===== config.mk =====
export PLATFORM = asap7
export DESIGN_NAME = gpioemu_seq
export DESIGN_NICKNAME = d
export VERILOG_FILES = /design/src/rtl/gpioemu_seq.sv
export SDC_FILE = /design/constraint.sdc
export NUM_CORES = 1
export LEC_CHECK = 0
export ABC_CLOCK_PERIOD_IN_PS = 250
export BUFFER_PORTS_ARGS = -buffer_cell BUFx2_ASAP7_75t_R
export CORE_MARGIN = 0.75
export CORE_UTILIZATION = 40
export CORNER = BC
export DETAILED_ROUTE_END_ITERATION = 8
export PLACE_DENSITY = 0.66
export RECOVER_POWER = 25
export SLEW_MARGIN = 40
export SYNTH_ARGS = -nofsm -noshare
export SYNTH_HDL_FRONTEND = slang
export SYNTH_SLANG_ARGS = --single-unit

===== constraint.sdc =====
# times in ps, capacitances in fF
create_clock -name clk -period 250 [get_ports clk]
set_input_delay 50 -clock clk [delete_from_list [all_inputs] [get_ports clk]]
set_output_delay 50 -clock clk [all_outputs]
set_load 2 [all_outputs]

===== src/rtl/gpioemu_seq.sv =====
// Bus sequencer that drives a memory-mapped multiply emulator: write operands, start, poll, read results.
// Optional poll timeout enabled by defining GPIOEMU_SEQ_TIMEOUT_EN.
module gpioemu_seq #(
  parameter int POLL_LIMIT = 255,
  parameter int POLL_GAP   = 2
) (
  input  logic        clk,
  input  logic        n_reset,
  input  logic        in_valid,
  output logic        in_ready,
  input  logic [23:0] in_a1,
  input  logic [23:0] in_a2,
  output logic [15:0] saddress,
  output logic        swr,
  output logic        srd,
  output logic [31:0] sdata_out,
  input  logic [31:0] sdata_in,
  output logic        res_valid,
  input  logic        res_ready,
  output logic [31:0] res_w,
  output logic [5:0]  res_l,
  output logic        res_ovf,
  output logic        res_err,
  output logic        busy
);

  typedef enum logic [3:0] {
    IDLE, WA1, WA2, START, POLL, GAP, RDW, RDL, OUT
  } state_t;

  localparam logic [15:0] ADDR_A1   = 16'h0380;
  localparam logic [15:0] ADDR_A2   = 16'h0388;
  localparam logic [15:0] ADDR_RESW = 16'h0390;
  localparam logic [15:0] ADDR_RESL = 16'h0398;
  localparam logic [15:0] ADDR_CTRL = 16'h03A0;

  // step holds the bus phase (SETUP/STROBE/SAMPLE) or the gap count.
  localparam int SW = (POLL_GAP > 4) ? $clog2(POLL_GAP) : 2;
  localparam logic [SW-1:0] STEP_STROBE = SW'(1);
  localparam logic [SW-1:0] STEP_SAMPLE = SW'(2);
  localparam logic [SW-1:0] STEP_GAP_END = SW'(POLL_GAP - 1);

  state_t        state, state_nxt;
  logic [SW-1:0] step;
  logic          step_last;
  logic [23:0]   a1_r, a2_r;
  logic          accept;
  logic          poll_done;
  logic          timeout;

  assign in_ready  = n_reset && (state == IDLE);
  assign accept    = in_valid && in_ready;
  assign res_valid = (state == OUT);
  assign busy      = (state != IDLE);
  assign poll_done = (state == POLL) && step_last;

  // NOTE: sequential state uses non-blocking assignments so every register samples pre-edge values.
  always_ff @(posedge clk) begin
    if (!n_reset) begin
      state <= IDLE;
      step  <= '0;
    end else begin
      state <= state_nxt;
      step  <= (step_last || (state_nxt != state)) ? '0 : step + 1'b1;
    end
  end

  // NOTE: every combinational output gets a default first so no latch is inferred.
  always_comb begin
    state_nxt = state;
    step_last = 1'b0;
    case (state)
      IDLE:  if (accept) state_nxt = WA1;
      WA1: begin
        step_last = (step == STEP_STROBE);
        if (step_last) state_nxt = WA2;
      end
      WA2: begin
        step_last = (step == STEP_STROBE);
        if (step_last) state_nxt = START;
      end
      START: begin
        step_last = (step == STEP_STROBE);
        if (step_last) state_nxt = POLL;
      end
      POLL: begin
        step_last = (step == STEP_SAMPLE);
        if (step_last) begin
          if (sdata_in[1])       state_nxt = RDW;
          else if (timeout)      state_nxt = OUT;
          else if (POLL_GAP == 0) state_nxt = POLL;
          else                   state_nxt = GAP;
        end
      end
      GAP: begin
        step_last = (step == STEP_GAP_END);
        if (step_last) state_nxt = POLL;
      end
      RDW: begin
        step_last = (step == STEP_SAMPLE);
        if (step_last) state_nxt = RDL;
      end
      RDL: begin
        step_last = (step == STEP_SAMPLE);
        if (step_last) state_nxt = OUT;
      end
      OUT:     if (res_ready) state_nxt = IDLE;
      default: state_nxt = IDLE;
    endcase
  end

  always_comb begin
    saddress  = 16'h0;
    sdata_out = 32'h0;
    swr       = 1'b0;
    srd       = 1'b0;
    case (state)
      WA1: begin
        saddress  = ADDR_A1;
        sdata_out = {8'h0, a1_r};
        swr       = (step == STEP_STROBE);
      end
      WA2: begin
        saddress  = ADDR_A2;
        sdata_out = {8'h0, a2_r};
        swr       = (step == STEP_STROBE);
      end
      START: begin
        saddress = ADDR_CTRL;
        swr      = (step == STEP_STROBE);
      end
      POLL: begin
        saddress = ADDR_CTRL;
        srd      = (step == STEP_STROBE);
      end
      RDW: begin
        saddress = ADDR_RESW;
        srd      = (step == STEP_STROBE);
      end
      RDL: begin
        saddress = ADDR_RESL;
        srd      = (step == STEP_STROBE);
      end
      default: ;
    endcase
  end

  // NOTE: operand registers carry no reset; they are always loaded on accept before any use.
  always_ff @(posedge clk) begin
    if (accept) begin
      a1_r <= in_a1;
      a2_r <= in_a2;
    end
  end

  always_ff @(posedge clk) begin
    if (!n_reset) begin
      res_w   <= 32'h0;
      res_l   <= 6'h0;
      res_ovf <= 1'b0;
    end else if (accept) begin
      res_w   <= 32'h0;
      res_l   <= 6'h0;
      res_ovf <= 1'b0;
    end else begin
      if (poll_done && sdata_in[1]) res_ovf <= ~sdata_in[0];
      if ((state == RDW) && step_last) res_w <= sdata_in;
      if ((state == RDL) && step_last) res_l <= sdata_in[5:0];
    end
  end

`ifdef GPIOEMU_SEQ_TIMEOUT_EN
  localparam int PW = $clog2(POLL_LIMIT + 1);
  logic [PW-1:0] poll_cnt;

  // poll_cnt holds the number of failed polls so far; the last allowed failure times out.
  assign timeout = (poll_cnt >= PW'(POLL_LIMIT - 1));

  always_ff @(posedge clk) begin
    if (!n_reset) begin
      poll_cnt <= '0;
      res_err  <= 1'b0;
    end else if (accept) begin
      poll_cnt <= '0;
      res_err  <= 1'b0;
    end else if (poll_done && !sdata_in[1]) begin
      if (poll_cnt != PW'(POLL_LIMIT)) poll_cnt <= poll_cnt + 1'b1;
      if (timeout) res_err <= 1'b1;
    end
  end
`else
  assign timeout = 1'b0;
  assign res_err = 1'b0;
`endif

endmodule


===== asap7_excerpts/config.mk =====
# Excerpt of asap7/config.mk
# A value set with ?= is a default, which the design's own settings replace.
export DONT_USE_CELLS          = *x1p*_ASAP7* *xp*_ASAP7*
export DONT_USE_CELLS          += SDF* ICG*
export IO_PLACER_H             ?= M4
export IO_PLACER_V             ?= M5
export MIN_ROUTING_LAYER       ?= M2
export MIN_CLK_ROUTING_LAYER   ?= M4
export MAX_ROUTING_LAYER       ?= M7

===== asap7_excerpts/tech.lef =====
# Excerpt of asap7/lef/asap7_tech_1x_201209.lef
LAYER M2
  TYPE ROUTING ;
  DIRECTION HORIZONTAL ;
  WIDTH 0.018 ;
  PITCH 0.045 0.036 ;
END M2
LAYER M3
  TYPE ROUTING ;
  DIRECTION VERTICAL ;
  PITCH 0.036 ;
  WIDTH 0.018 ;
END M3
LAYER M4
  TYPE ROUTING ;
  DIRECTION HORIZONTAL ;
  PITCH 0.048 ;
  WIDTH 0.024 ;
END M4
LAYER M5
  TYPE ROUTING ;
  DIRECTION VERTICAL ;
  PITCH 0.048 ;
  WIDTH 0.024 ;
END M5
LAYER M6
  TYPE ROUTING ;
  DIRECTION HORIZONTAL ;
  PITCH 0.064 ;
  WIDTH 0.032 ;
END M6
LAYER M7
  TYPE ROUTING ;
  DIRECTION VERTICAL ;
  PITCH 0.064 ;
  WIDTH 0.032 ;
  TYPE ROUTING ;
  DIRECTION VERTICAL ;
END M7
# Excerpt of asap7/lef/asap7sc7p5t_28_R_1x_220121a.lef
SITE asap7sc7p5t
  CLASS CORE ;
  SIZE 0.054 BY 0.270 ;
END asap7sc7p5t

===== asap7_excerpts/setRC.tcl =====
# Excerpt of asap7/setRC.tcl
# Resistance in kohm and capacitance in fF, per um of wire. Final timing uses extracted values instead.
set_layer_rc -layer M2 -resistance 4.62311E-02 -capacitance 1.84542E-01
set_layer_rc -layer M3 -resistance 3.63251E-02 -capacitance 1.53955E-01
set_layer_rc -layer M4 -resistance 2.03083E-02 -capacitance 1.89434E-01
set_layer_rc -layer M5 -resistance 1.93005E-02 -capacitance 1.71593E-01
set_layer_rc -layer M6 -resistance 1.18619E-02 -capacitance 1.76146E-01
set_layer_rc -layer M7 -resistance 1.25311E-02 -capacitance 1.47030E-01
set_wire_rc -signal -resistance 3.23151E-02 -capacitance 1.73323E-01
set_wire_rc -clock -resistance 5.13971E-02 -capacitance 1.44549E-01

===== asap7_excerpts/cells.lib =====
/* Excerpt of the cell library that the flow read, with its values unchanged. Cells: for some kinds
   of gate, the type with the most instances after synthesis of run 1. It also covers part of the
   worst setup path after layout of run 1. Some of that path's arcs have their delay table, in full.
   Of an arc's conditions, only those that set its delay on the path are kept. Units and nominal
   conditions, the same in each file, are given once. Everything else is left out. */
/* asap7/lib/NLDM/asap7sc7p5t_AO_RVT_FF_nldm_211120.lib.gz */
library (asap7sc7p5t_AO_RVT_FF_nldm_211120) {
  delay_model : table_lookup;
  capacitive_load_unit (1,ff);
  leakage_power_unit : "1pW";
  time_unit : "1ps";
  voltage_unit : "1V";
  nom_temperature : 0;
  nom_voltage : 0.77;
  operating_conditions (PVT_0P77V_0C) {
    process : 1;
    temperature : 0;
    voltage : 0.77;
  }
  cell (AO21x1_ASAP7_75t_R) {
    area : 0.08748;
    leakage_power () {
      value : 82.0151;
    }
    pin (Y) {
      direction : output;
      function : "(A1 * A2) + (B)";
    }
    pin (A1) {
      direction : input;
      capacitance : 0.620008;
      rise_capacitance : 0.620008;
      fall_capacitance : 0.611597;
    }
    pin (A2) {
      direction : input;
      capacitance : 0.634173;
      rise_capacitance : 0.634173;
      fall_capacitance : 0.634001;
    }
    pin (B) {
      direction : input;
      capacitance : 0.634463;
      rise_capacitance : 0.626818;
      fall_capacitance : 0.634463;
    }
  }
}
/* asap7/lib/NLDM/asap7sc7p5t_INVBUF_RVT_FF_nldm_220122.lib.gz */
library (asap7sc7p5t_INVBUF_RVT_FF_nldm_211120) {
  cell (INVx1_ASAP7_75t_R) {
    area : 0.04374;
    leakage_power () {
      value : 32.6162;
    }
    pin (Y) {
      direction : output;
      function : "!A";
    }
    pin (A) {
      direction : input;
      capacitance : 0.683716;
      rise_capacitance : 0.683678;
      fall_capacitance : 0.683716;
    }
  }
}
/* asap7/lib/NLDM/asap7sc7p5t_OA_RVT_FF_nldm_211120.lib.gz */
library (asap7sc7p5t_OA_RVT_FF_nldm_211120) {
  lu_table_template (delay_template_7x7_x1) {
    variable_1 : input_net_transition;
    variable_2 : total_output_net_capacitance;
  }
  cell (OAI22x1_ASAP7_75t_R) {
    area : 0.1458;
    pin (Y) {
      direction : output;
      function : "(!A1 * !A2) + (!B1 * !B2)";
      timing () {
        related_pin : "B1";
        timing_sense : negative_unate;
        timing_type : combinational;
        when : "(A1 * A2 * !B2)";
        cell_rise (delay_template_7x7_x1) {
          index_1 ("5, 10, 20, 40, 80, 160, 320");
          index_2 ("0.72, 1.44, 2.88, 5.76, 11.52, 23.04, 46.08");
          values ( \
            "9.0792, 10.9483, 14.6566, 22.0105, 36.6441, 65.8861, 124.342", \
            "10.254, 12.1332, 15.8606, 23.193, 37.9026, 67.1224, 125.562", \
            "12.2839, 14.3653, 18.1812, 25.6283, 40.3101, 69.5932, 128.066", \
            "15.2941, 17.7938, 22.257, 30.334, 44.9173, 74.4118, 132.763", \
            "19.7736, 22.8673, 28.218, 37.8692, 54.45, 84.0904, 142.478", \
            "26.6238, 30.4431, 37.1808, 49.0682, 68.8373, 102.357, 162.346", \
            "37.1931, 42.0847, 50.809, 65.5356, 90.0604, 130.354, 199.011" \
          );
        }
      }
    }
    pin (A1) {
      direction : input;
      capacitance : 1.19764;
      rise_capacitance : 1.18129;
      fall_capacitance : 1.19764;
    }
    pin (A2) {
      direction : input;
      capacitance : 1.33519;
      rise_capacitance : 1.33519;
      fall_capacitance : 1.33423;
    }
    pin (B1) {
      direction : input;
      capacitance : 1.10439;
      rise_capacitance : 1.10301;
      fall_capacitance : 1.10439;
    }
    pin (B2) {
      direction : input;
      capacitance : 1.24926;
      rise_capacitance : 1.24926;
      fall_capacitance : 1.23281;
    }
  }
}
/* asap7/lib/NLDM/asap7sc7p5t_SIMPLE_RVT_FF_nldm_211120.lib.gz */
library (asap7sc7p5t_SIMPLE_RVT_FF_nldm_250407) {
  lu_table_template (delay_template_7x7) {
    variable_1 : input_net_transition;
    variable_2 : total_output_net_capacitance;
  }
  cell (OR3x2_ASAP7_75t_R) {
    area : 0.10206;
    pin (Y) {
      direction : output;
      function : "(A) + (B) + (C)";
      timing () {
        related_pin : "B";
        timing_sense : positive_unate;
        timing_type : combinational;
        cell_fall (delay_template_7x7) {
          index_1 ("5, 10, 20, 40, 80, 160, 320");
          index_2 ("1.44, 2.88, 5.76, 11.52, 23.04, 46.08, 92.16");
          values ( \
            "23.9023, 26.8267, 31.5432, 39.4717, 53.6361, 80.7003, 134.334", \
            "24.965, 27.8852, 32.607, 40.5387, 54.7085, 81.7863, 135.418", \
            "27.2098, 30.1221, 34.8466, 42.7785, 56.9524, 84.0419, 137.67", \
            "31.377, 34.3458, 39.1263, 47.0778, 61.2802, 88.3873, 141.991", \
            "37.87, 40.9262, 45.8467, 53.9963, 68.4202, 95.6369, 149.232", \
            "48.1023, 51.3454, 56.4928, 64.7899, 79.3269, 106.657, 160.408", \
            "64.4479, 68.0027, 73.5497, 82.2485, 97.0238, 124.364, 178.1" \
          );
        }
      }
    }
    pin (A) {
      direction : input;
      capacitance : 0.654571;
      rise_capacitance : 0.654571;
      fall_capacitance : 0.653536;
    }
    pin (B) {
      direction : input;
      capacitance : 0.613134;
      rise_capacitance : 0.601292;
      fall_capacitance : 0.613134;
    }
    pin (C) {
      direction : input;
      capacitance : 0.643408;
      rise_capacitance : 0.630368;
      fall_capacitance : 0.643408;
    }
  }
}
/* asap7/lib/NLDM/asap7sc7p5t_SEQ_RVT_FF_nldm_220123.lib */
library (asap7sc7p5t_SEQ_RVT_FF_nldm_220123) {
  lu_table_template (delay_template_7x7) {
    variable_1 : input_net_transition;
    variable_2 : total_output_net_capacitance;
  }
  cell (DFFHQNx1_ASAP7_75t_R) {
    area : 0.2916;
    leakage_power () {
      value : 150.698;
    }
    pin (QN) {
      direction : output;
      function : "IQN";
    }
    pin (CLK) {
      direction : input;
      capacitance : 0.52201;
      rise_capacitance : 0.517449;
      fall_capacitance : 0.52201;
    }
    pin (D) {
      direction : input;
      capacitance : 0.62135;
      rise_capacitance : 0.62135;
      fall_capacitance : 0.619256;
    }
    ff (IQN,IQNN) {
      clocked_on : "CLK";
      next_state : "!D";
    }
  }
  cell (DFFHQNx2_ASAP7_75t_R) {
    area : 0.30618;
    pin (QN) {
      direction : output;
      function : "IQN";
      timing () {
        related_pin : "CLK";
        timing_sense : non_unate;
        timing_type : rising_edge;
        cell_fall (delay_template_7x7) {
          index_1 ("5, 10, 20, 40, 80, 160, 320");
          index_2 ("1.44, 2.88, 5.76, 11.52, 23.04, 46.08, 92.16");
          values ( \
            "39.9083, 43.9944, 50.5164, 60.307, 76.102, 104.324, 158.391", \
            "41.4538, 45.5373, 52.0612, 61.8517, 77.669, 105.848, 159.919", \
            "44.188, 48.2708, 54.794, 64.5851, 80.403, 108.583, 162.654", \
            "48.1432, 52.2227, 58.7419, 68.5314, 84.3531, 112.534, 166.609", \
            "53.3144, 57.3981, 63.9267, 73.7042, 89.5405, 117.754, 171.809", \
            "59.9845, 64.0592, 70.5744, 80.354, 96.1821, 124.364, 178.501", \
            "68.22, 72.2877, 78.7983, 88.5969, 104.403, 132.608, 186.727" \
          );
        }
      }
    }
    pin (CLK) {
      direction : input;
      capacitance : 0.521959;
      rise_capacitance : 0.517415;
      fall_capacitance : 0.521959;
    }
    pin (D) {
      direction : input;
      capacitance : 0.621553;
      rise_capacitance : 0.621553;
      fall_capacitance : 0.619432;
    }
    ff (IQN,IQNN) {
      clocked_on : "CLK";
      next_state : "!D";
    }
  }
}

## Yosys cells after proc, flatten, opt, wreduce, memory -nomap -nowiden

Index checks and enable logic that the tools add are counted.

| storage, ports and cells | value |
|---|---|
| flip-flop bits (word level) | 93 |
| input bits | 84 |
| output and inout port bits | 93 |
| word-level logic and storage cells | 52 |

| cells by class | value |
|---|---|
| add/subtract/negate cells | 1 |
| equal/unequal tests | 11 |
| mux-type cells | 15 |
| bitwise gates (word level) | 2 |
| reductions and logical operators | 16 |

Operator list:

| kind | number |
|---|---|
| 10-bit case mux with 5 select lines | 1 |
| 24-bit case mux with 2 select lines | 1 |
| 4-bit 2-to-1 mux | 8 |
| 4-bit case mux with 8 select lines | 1 |
| 4-bit by 3-bit == test with 1-bit output, second input constant | 4 |
| 4-bit by 2-bit == test with 1-bit output, second input constant | 2 |
| 2-bit OR reduction | 4 |
| 1-bit logical AND | 6 |
| 3-bit OR reduction | 2 |
| 4-bit by 1-bit == test with 1-bit output, second input constant | 1 |
| 4-bit == test, second input constant | 1 |
| 4-bit logical NOT | 1 |
| 4-bit != test | 1 |
| 4-bit nonzero test | 1 |
| 4-bit OR reduction | 1 |
| 2-bit by 1-bit adder with 2-bit output, second input constant | 1 |
| 2-bit by 1-bit == test with 1-bit output, second input constant | 1 |
| 2-bit == test, second input constant | 1 |
| 1-bit 2-to-1 mux | 2 |
| 2-bit 2-to-1 mux | 1 |
| 1-bit NOT | 2 |
| 1-bit case mux with 2 select lines | 1 |
| 1-bit logical OR | 1 |

## Depth between registers and ports, before layout

Gate-level depths: netlist of run 1.

| depth | value |
|---|---|
| depth in word-level cells | 8 |
| gate-level depth with buffers | 8 |
| mapped depth without buffers | 5 |

## Worst setup path after synthesis of run 1

Ideal clock, no wire load.

| timing | value |
|---|---|
| path kind | register -> output |
| from | register state[3] |
| to | output port sdata_out[14] |
| data arrival time | 172.9 ps |
| data required time | 200.0 ps |
| path slack | 27.1 ps |
| cell stages (with the launch flop) | 7 |
| path buffers | 3 |
| cells stage by stage | DFFHQNx1 -> BUFx2 -> NAND2x1 -> OR3x1 -> BUFx2 -> BUFx2 -> OAI22x1 |

| on the way | value |
|---|---|
| word-level cells in the longest chain between the ends | 2 |
| elaborated cells on any way between the ends | 3 |
| those cells by class | eq/ne (2); mux (1) |

RTL lines:

| what | RTL line | source |
|---|---|---|
| start, declared | 43 | `state_t state, state_nxt;` |
| start signal, assigned | 63 | `state <= state_nxt;` |
| 4-bit by 2-bit == test with 1-bit output or 4-bit by 1-bit == test with 1-bit output (tied branches) | 117 | `case (state)` |
| 24-bit case mux with 2 select lines (*) | 117 |  |
| end, declared | 16 | `output logic [31:0] sdata_out,` |

Mark *: on every way between the ends. The rest lies on a longest branch, timed or not.

## Worst setup path after layout of run 1

| timing | value |
|---|---|
| from | register state[0] |
| to | output port sdata_out[2] |

The elaborated chain is that of the path after synthesis.

## Cells and area after synthesis of run 1, for the excerpt's cell types

Cells by type:

| library cell | number | area of all instances (µm²) |
|---|---|---|
| DFFHQNx1 | 93 | 27.119 |
| AO21x1 | 86 | 7.523 |
| INVx1 | 50 | 2.187 |
| OAI22x1 | 24 | 3.499 |
| other types (25) | 204 | 19.450 |
| all cells | 457 | 59.778 |

## Cell delays on the worst setup path of the routed design of run 1

Extracted parasitics: loads include the wires, and delays are computed at the effective capacitance, not at the whole load.

| launch | value |
|---|---|
| path kind | register -> output |
| launch clock arrival | 47.8 ps |

Arcs:

| library cell | timing arc | edge in and out | input wire delay (ps) | input transition (ps) | fanout | load capacitance (fF) | arc delay (ps) |
|---|---|---|---|---|---|---|---|
| DFFHQNx2 | CLK -> QN | rise -> fall | 0.0 | 19.9 | 4 | 5.50 | 53.8 |
| BUFx6f | A -> Y | fall -> fall | 0.7 | 28.9 | 2 | 1.49 | 17.6 |
| OR3x2 | B -> Y | fall -> fall | 0.1 | 5.5 | 4 | 7.81 | 33.9 |
| BUFx6f | A -> Y | fall -> fall | 1.3 | 27.9 | 6 | 8.05 | 20.7 |
| OAI22x1 | B1 -> Y | fall -> rise | 0.4 | 11.4 | 1 | 1.34 | 12.1 |
| BUFx3 | A -> Y | rise -> rise | 0.2 | 20.7 | 1 | 2.15 | 16.7 |

| end of the path | value |
|---|---|
| data arrival time | 205.5 ps |
| data required time | 200.0 ps |
| path slack | -5.5 ps |

==> reports/qor.yml, run 1 <==
netlist.area_leader.share_pct: 45.4
routedWlPerCell_um: 1.81
final_common_cell: "BUFx2"
rsz0062_at_grt: "yes"
m4_length_um: 99
synth.largest_area_cell: "DFFHQNx1"
drive_above_1_share_pct: 45.3
crit_arrival_ps: 205
yosys-top-cells-area: "DFFHQNx1, AO21x1, OA211x2, NOR2x1, BUFx2"
routed_wl_um: 1280
synth.avg_cell_area_um2: 0.131
comb_power_share_pct: 24.9
synth_warnings: 1
hold_ws_ps: 11.8
vdd_drop_max_uv: 5340
pwr-share-seq_pct: 49.1
portBuffers: 157
sw_frac_of_total_pct: 28.8
cp_max_fo: 6
viasPerCell: 6.44
min_period_ps: 255
post-route-drc-count: 0
cts_root_buf: "BUFx4"
die-area_um2: 188
yosysSeqAreaShare_pct: 45.4
violations: "setup timing"
num-fill-cells: 785
skew_ps: 2.71
setup_viol: 25
holdBufCountCts: 0
dr.max_layer_used: "M5"
crit_required_ps: 200
clkPwrFrac_pct: 26.1
cp_common_cell: "BUFx6f"
cts_sinks: 93
power_density_nw_per_um2: 21600
stdcell_area_um2: 76.6
path_cells: "BUFx6f, OR3x2, BUFx6f, OAI22x1, BUFx3"
final_util_pct: 51.6
initialDrtViolationCount: 118
drv_slew: 0
drt-pass1-iter-count: 2
cts_tree: "built"
maxCapViolations: 0
critPathCaptureType: "output pin"
fin_ws_ps: -5.46
synth_seq_cells: 93
status: "finished with violations"
synth_cells: 457
wl_m3_um: 622
row_count: 45
grt_pass1_wl_um: 2020
io_pins: 177
grt_max_degree: 36
hold_violations: 0
core_area_um2: 148
cp_slowest_stage_delay_ps: 54
ys_types: 29
fp.dieH_um: 13.7
start_kind: "register"
hpwl_um: 939
via_count: 4559
cts_buffers: 9
netlist_area_um2: 59.8
initial_core_util_pct: 40.3
clk_path_buf_depth: 2
worst_pin_slew_ps: 68.0
final_cell_mix: "BUFx2, DFFHQNx1, AO21x1"
p_leak_uw: 0.0511
grt_pass1_vias: 4474
nNetsFinal: 697
place_ws_ps: 26.7
htree_levels: 3
finalCritPeriodShare_pct: 102
m2_length_um: 483
max_clock_freq_mhz: 3910
path_class: "reg -> out"
grt_usage_pct: 8.20
cts.clk_slew.worst_paths_ps: 21
clk_latency_ps: 48
worstHoldPathType: "in -> reg"
antenna_left: 0
gp_congestion: 0.559
antenna_cells: 0
slew_headroom_pct: 78.7
stdcell_count: 708
p_int_uw: 1180
slowest_stage: "DFFHQNx2"
dpl_cell_area_um2: 71.7
area_growth_pct: 28.1
gr-total-overflow: 0
placed_cells: 678
die-width_um: 13.7
p_sw_uw: 477
layout make-up:
type | instances | area [µm²] | share of cell area, %
Tie cell | 19 | 0.831 | 1.09
Tap cell | 90 | 2.62 | 3.43
Clock buffer | 13 | 2.14 | 2.80
Clock inverter | 3 | 0.219 | 0.286
Sequential cell | 93 | 27.2 | 35.5
Timing Repair Buffer | 186 | 15.3 | 20.0
Multi-Input combinational cell | 253 | 26.0 | 33.9
Inverter | 51 | 2.32 | 3.03
timing repair:
| action | 4_1_cts | 5_1_grt |
|---|---|---|
| endpoints found under the setup margin | 27 | 28 |
| gates resized for setup | 8 | 49 |
| pin swaps | 0 | 8 |
| cloned | 0 | 3 |
| setup buffers | 5 | 6 |
synth_stat cells:
cell type	count
XNOR2x2	1
OA21x2	4
BUFx2	48
BUFx3	8
BUFx6f	3
AO21x1	86
AND3x4	1
OAI22x1	24
AND2x2	8
AND4x1	1
NAND2x1	7
AO32x1	1
OAI21x1	2
OA211x2	42
OR3x1	5
DFFHQNx1	93
AOI211x1	1
OR4x1	1
NOR2x1	49
NOR2x2	1
AND5x1	4
AND3x1	6
TIELOx1	1
AO221x1	1
AO211x2	1
INVx2	1
XOR2x2	2
OR2x2	5
INVx1	50
metrics by stage:
stage / TNS, ps / power [µW]
floorplan: 0 / 1130
global placement: 0 / 1200
detailed placement: 0 / 1210
CTS: -66.5 / 1630
global route: -298 / 1700
finish: -101 / 1650
per-layer routing:
layer | GRT usage [%] | vias up
M1 | - | 1818
M2 | 16.9 | 2326
M3 | 16.4 | 286
M4 | 2.68 | 129
M5 | 3.96 | 0
M6 | 0 | 0
M7 | 0 | -
worst max-delay path, delay by kind of cell, from the launching register on:
kind                   cells  cell delay [ps]
AO/OA/AOI/OAI              1               12
AND/OR/NAND/NOR            1               34
flip-flops                 1               54
buffers and inverters      3               55
sequential cells by signal (all words and copies together), names as in the netlist:
register / count
state: 4
a1_r: 24
a2_r: 24
res_w: 32
res_l: 6
step: 2
res_ovf: 1
path summary, 6_finish.rpt:
path,start,endpoint,slack [ps],cells after the start
setup / recovery,state[0],sdata_out[2],-5,5
hold / removal,in_a1[22],a1_r[22],12,2
setup reg to reg,state[0],a1_r[13],23,8
hold reg to reg,res_l[3],res_l[3],52,2
kinds of logic after synthesis:
| logic type | synth area share [%] |
|---|---|
| compound gates | 28.8 |
| xor+xnor | 0.805 |
| buf+inv | 11.5 |
| flops | 45.4 |
| other cells | 0.0732 |
| simple gates | 13.4 |
power by group through the flow:
stage / Combinational [µW] / Sequential [µW] / Clock (µW)
global placement: 370 / 835 / 0
CTS: 384 / 811 / 437
detailed placement: 373 / 835 / 0
global route: 432 / 818 / 455
finish: 412 / 812 / 431
floorplan: 318 / 817 / 0
(Power assumes the default switching activity.)
==> run 2, diff against run 1 <==
- CELL_PAD_IN_SITES_DETAIL_PLACEMENT: not set -> 1
- CELL_PAD_IN_SITES_GLOBAL_PLACEMENT: not set -> 1
- CORE_UTILIZATION: 40 -> 38
- PLACE_DENSITY: 0.66 -> 0.79
==> run 2 against run 1 <==
The flow still finishes with violations (setup timing). Cell count increased by 0.71%. Clock power increased by 14%. Flip-flop and latch count unchanged. Non-clock buffer count increased by 2. Critical path type unchanged. Highest routed layer unchanged.
==> reports/qor.yml, run 2 (synthesized netlist as in run 1, its figures left out) <==
worstHoldPathType: "in -> reg"
viasPerCell: 6.57  # +2.0%
grt_busiest_layer: "M3"
cp_common_cell: "BUFx3"
path_cells: "BUFx3, INVx3, OR3x2, BUFx6f, OAI22x1, BUFx3"
crit_buf_inv: 4  # +1
rrSetupSlack_ps: 8  # -15 ps
start_kind: "register"
reg2regPathDepth: 7  # -1
whs_path_depth: 2  # unchanged
m3_usage_pct: 18.1  # +1.6 points
rr_startpoint: "state[1]"
sw_frac_of_total_pct: 28.4  # -0.45 points
min_period_ps: 253  # -2.25 ps
fp.dieH_um: 14.0  # +2.3%
io_pins: 177  # unchanged
slowest_stage: "DFFHQNx1"
top_register: "res_w"
rsz0062_at_grt: "yes"
post-route-drc-count: 0  # unchanged
slew_headroom_pct: 72.6  # -6.2 points
routed_wl_um: 1470  # +14%
status: "finished with violations"
row_count: 46  # +2.2%
hpwl_um: 1030  # +10%
max_clock_freq_mhz: 3950  # +0.89%
power_density_nw_per_um2: 22200  # +2.9%
grt_pass1_wl_um: 2190  # +8.5%
drt-pass1-iter-count: 4  # +2
setup_viol: 24  # -4.0%
crit_required_ps: 200  # about the same
drv_slew: 0  # unchanged
finalCritPeriodShare_pct: 101  # -0.90 points
worst_pin_slew_ps: 87.8  # +19.8 ps
cts_tree: "built"
top_regs: "res_w (32), a1_r (24), a2_r (24)"
cts_buffers: 9  # unchanged
portBuffers: 157  # unchanged
finalPower_uw: 1720  # +3.9%
final_util_pct: 49.7  # -2.0 points
skew_ps: 3.16  # +0.452 ps
setup_tns_ps: -33.6  # +67.0 ps
antenna_left: 0  # unchanged
p_sw_uw: 488  # +2.3%
core_area_um2: 156  # +4.9%
via_count: 4684  # +2.7%
grt_pass1_vias: 4755  # +6.3%
gp_congestion: 0.550  # -1.7%
largest_register_ffs: 32  # unchanged
comb_power_share_pct: 24.3  # -0.6 points
p_leak_uw: 0.0525  # +2.7%
die-area_um2: 197  # +4.7%
regToRegEndpoint: "a1_r[5]"
drive_above_1_share_pct: 45.1  # -0.22 points
gr-total-overflow: 0  # unchanged
clk_path_buf_depth: 2  # unchanged
violations: "setup timing"
cts_root_buf: "BUFx4"
grt_util_m2_pct: 16.9  # -0.052 points
cp_max_fo: 6  # unchanged
fin_ws_ps: -3.21  # +2.25 ps
clk_latency_ps: 49  # about the same
hold_ws_ps: 11.2  # -0.561 ps
m2_length_um: 519  # +7.5%
cp_slowest_stage_delay_ps: 45  # -9 ps
vdd_drop_max_uv: 5390  # +0.98%
cts.clk_slew.worst_paths_ps: 23  # about the same
maxCapViolations: 0  # unchanged
routedWlPerCell_um: 2.06  # +13%
m4_length_um: 119  # +20%
hold_violations: 0  # unchanged
path_class: "reg -> out"
initialDrtViolationCount: 81  # -31%
grt_max_degree: 46  # +28%
holdPathEnd: "a2_r[9]"
place_ws_ps: 18.4  # -8.32 ps
antenna_cells: 0  # unchanged
grt_usage_pct: 8.68  # +0.49 points
holdBufCountCts: 0  # unchanged
htree_levels: 3  # unchanged
area_growth_pct: 29.3
pwr-share-seq_pct: 47.1  # -2.0 points
initial_core_util_pct: 38.4  # -1.9 points
clkPwrFrac_pct: 28.6  # +2.5 points
crit_family: "buffers and inverters"
p_int_uw: 1230  # +4.6%
nNetsFinal: 700  # +0.43%
critPathCaptureType: "output pin"
min_from: "in_a2[9]"
grtUsagem4_pct: 2.85  # +0.17 points
cts_sinks: 93  # unchanged
crit_arrival_ps: 203  # -2 ps
final_common_cell: "BUFx2"
die-width_um: 14.0  # +2.3%
final_cell_mix: "BUFx2, DFFHQNx1, AO21x1"
wl_m3_um: 720  # +16%
run 2: changes by cell type in the layout (fill, tap and decap cells not counted), sizes merged:
cell	before	now
BUF	199	203
INV	54	52
NOR2	50	51
run 2: metal layers:
metal	up-vias	share of wire (%)
M6	0	0
M5	0	7.2
M1	1825	-
M2	2435	35
M3	298	49
M4	126	8.1
M7	-	0
run 2: timing repair:
action	CTS	global route
setup buffers	7	5
gates resized for setup	21	40
gates cloned	0	7
endpoints found under the hold margin	0	0
endpoints found under the setup margin	27	49
pin swaps	9	18
run 2: power groups by stage:
stage               Sequential, µW  Combinational [µW]  Clock [µW]
finish                         810                 418         492
global route                   816                 438         514
CTS                            809                 389         496
detailed placement             832                 374           0
global placement               829                 369           0
floorplan                      817                 318           0
run 2: per-stage QoR:
step	cell area, µm²	cells
after detailed placement	71.5	678
after global routing	77.3	713
after global placement	71.5	678
final	77.3	713
after CTS	75.3	701
after floorplan	60.6	475
run 2: worst register-to-register path, delay by kind of cell, from the launching register on:
family | cells | stage delay [ps]
simple gates | 3 | 108
buf+inv | 3 | 64
compound gates | 1 | 18
flops | 1 | 51
run 2: layout make-up:
type                            count  area (µm²)
Multi-Input combinational cell    254        25.9
Fill cell                        1074        78.3
Tie cell                           19       0.831
Clock buffer                       15        2.65
Inverter                           51        2.30
Timing Repair Buffer              188        15.6
Clock inverter                      1       0.102
Sequential cell                    93        27.2
Tap cell                           92        2.68
run 2: how the worst max path moves through the flow:
stage / start / depth (start not counted) / endpoint / slack, ps
finish: state[0] / 6 / sdata_out[4] / -3
global route: state[0] / 6 / sdata_out[16] / -11
CTS: state[0] / 5 / sdata_out[8] / -2
detailed placement: state[2] / 4 / res_w[20] / 18
global placement: state[2] / 4 / res_w[24] / 23
floorplan: state[3] / 6 / sdata_out[14] / 27
==> run 3, diff against run 2 <==
- CORE_UTILIZATION: 38 -> 39
- CTS_BUF_LIST: not set -> BUFx4_ASAP7_75t_R
- PLACE_DENSITY: 0.79 -> 0.81
==> run 3 against run 2 <==
The run now ends clean. First-iteration DRC count up 23%. Sequential power barely moved. Clock skew rose by 0.69 ps. Sequential share of layout area increased by 0.19 points. Fmax grew 2.0%. Core utilization grew 1.5 points. Combinational power about the same. Critical path type unchanged.
==> reports/qor.yml, run 3 (synthesized netlist as in run 1, its figures left out) <==
cts_root_buf: "BUFx4"
finalPower_uw: 1540  # -10%
num-fill-cells: 1091  # +1.6%
initial_core_util_pct: 39.8  # +1.4 points
cts_buffers: 9  # unchanged
min_period_ps: 248  # -4.88 ps
dpl_cell_area_um2: 71.4  # -0.16%
fin_ws_ps: 1.66  # +4.88 ps
cts.clk_slew.worst_paths_ps: 23  # about the same
cp_max_fo: 6  # unchanged
die-area_um2: 193  # -2.3%
via_count: 4675  # -0.19%
row_count: 45  # -2.2%
viasPerCell: 6.56  # -0.19%
clkPwrFrac_pct: 20.2  # -8.4 points
sw_frac_of_total_pct: 31.9  # +3.5 points
final_common_cell: "BUFx2"
slew_headroom_pct: 72.5  # about the same
place_ws_ps: 25.7  # +7.27 ps
grt_pass1_vias: 4793  # +0.80%
fp.dieH_um: 13.9  # -1.2%
routed_wl_um: 1450  # -1.3%
gp_congestion: 0.559  # +1.7%
top_register: "res_w"
power_density_nw_per_um2: 20000  # -9.9%
max_clock_freq_mhz: 4030  # +2.0%
grt_max_degree: 48  # +4.3%
largest_register_ffs: 32  # unchanged
finalCritPeriodShare_pct: 99.3  # -2.0 points
crit_arrival_ps: 198  # -5 ps
htree_levels: 3  # unchanged
hold_ws_ps: 11.1  # -0.124 ps
hpwl_um: 1030  # -0.40%
rsz0062_at_grt: "yes"
antenna_cells: 0  # unchanged
skew_ps: 3.85  # +0.685 ps
crit_family: "flip-flops"
antenna_left: 0  # unchanged
io_pins: 177  # unchanged
post-route-drc-count: 0  # unchanged
stdcell_area_um2: 76.9  # -0.55%
rr_startpoint: "state[1]"
cts_tree: "built"
status: "completed"
nNetsFinal: 702  # +0.29%
setup_viol: 0  # -100%
reg2regPathDepth: 7  # unchanged
gr-total-overflow: 0  # unchanged
rrSetupSlack_ps: 5  # -3 ps
crit_buf_inv: 3  # -1
portBuffers: 157  # unchanged
routedWlPerCell_um: 2.03  # -1.3%
path_cells: "INVx3, OR3x2, BUFx6f, OAI22x1, BUFx3"
holdPathEnd: "a2_r[11]"
holdBufCountCts: 0  # unchanged
vdd_drop_max_uv: 5170  # -4.2%
drive_above_1_share_pct: 45.7  # +0.66 points
drt-pass1-iter-count: 3  # -1
clk_latency_ps: 49  # about the same
grt_usage_pct: 8.96  # +0.28 points
die-width_um: 13.9  # -1.2%
clk_path_buf_depth: 2  # unchanged
core_area_um2: 150  # -3.4%
area_growth_pct: 28.6
top_regs: "res_w (32), a1_r (24), a2_r (24)"
worst_pin_slew_ps: 87.9  # +0.153 ps
worstHoldPathType: "in -> reg"
p_sw_uw: 491  # +0.68%
cts_sinks: 93  # unchanged
initialDrtViolationCount: 100  # +23%
whs_path_depth: 2  # unchanged
pwr-share-seq_pct: 52.6  # +5.5 points
comb_power_share_pct: 27.2  # +2.9 points
drv_slew: 0  # unchanged
slowest_stage: "DFFHQNx2"
regToRegEndpoint: "res_w[26]"
maxCapViolations: 0  # unchanged
start_kind: "register"
setup_tns_ps: 0  # +33.6 ps
final_cell_mix: "BUFx2, DFFHQNx1, AO21x1"
cp_slowest_stage_delay_ps: 52  # +7 ps
min_from: "in_a2[11]"
hold_violations: 0  # unchanged
path_class: "reg -> out"
p_leak_uw: 0.0523  # -0.51%
grt_pass1_wl_um: 2210  # +0.73%
crit_required_ps: 200  # about the same
critPathCaptureType: "output pin"
p_int_uw: 1050  # -15%
run 3: power groups by stage:
stage | Combinational, µW | Clock (µW) | Sequential [µW]
floorplan | 318 | 0 | 817
global placement | 371 | 0 | 829
detailed placement | 375 | 0 | 831
CTS | 397 | 317 | 808
global route | 438 | 332 | 817
finish | 418 | 312 | 811
run 3: layer usage:
metal  track usage [%]  wire (µm)
M6                   0          0
M3                18.3        708
M2                17.3        506
M5                5.56        117
M7                   0          0
M4                2.78        114
run 3: stage by stage:
step                std cells  utilization (%)
detailed placement        676             47.5
floorplan                 475                -
CTS                       701             49.9
global route              713             51.2
global placement          676             47.5
finish                    713             51.2
run 3: cell type report:
type,instances,area [µm²],share of cell area (%)
Sequential cell,93,27.2,35.3
Multi-Input combinational cell,253,26.1,34.0
Timing Repair Buffer,191,16.1,21.0
Tap cell,90,2.62,3.41
Inverter,51,2.30,3.00
Clock buffer,9,0.919,1.19
Tie cell,19,0.831,1.08
Clock inverter,7,0.802,1.04
run 3: worst register-to-register path, stage delays in order, from the launching register on:
cell	delay [ps]
DFFHQNx1	47
BUFx6f	16
BUFx6f	12
BUFx6f	14
AND3x4	22
AND4x2	37
NOR2x2	35
OA211x2	62
run 3: worst max path at each step:
stage                         from            end  slack, ps  cells past startpoint
after floorplan           state[3]  sdata_out[14]         27                      6
after global placement    state[0]   sdata_out[9]         30                      5
after detailed placement  state[2]      res_w[21]         26                      5
after CTS                 state[0]   sdata_out[0]         -3                      5
after global routing      state[1]  sdata_out[12]         -5                      5
final                     state[0]   sdata_out[0]          2                      5
run 3: what timing repair did:
item                       4_1_cts  5_1_grt
resized for setup               34       37
setup buffers                    5       11
pin swaps                        2       25
cloned                           4        1
setup endpoints to repair       27       29
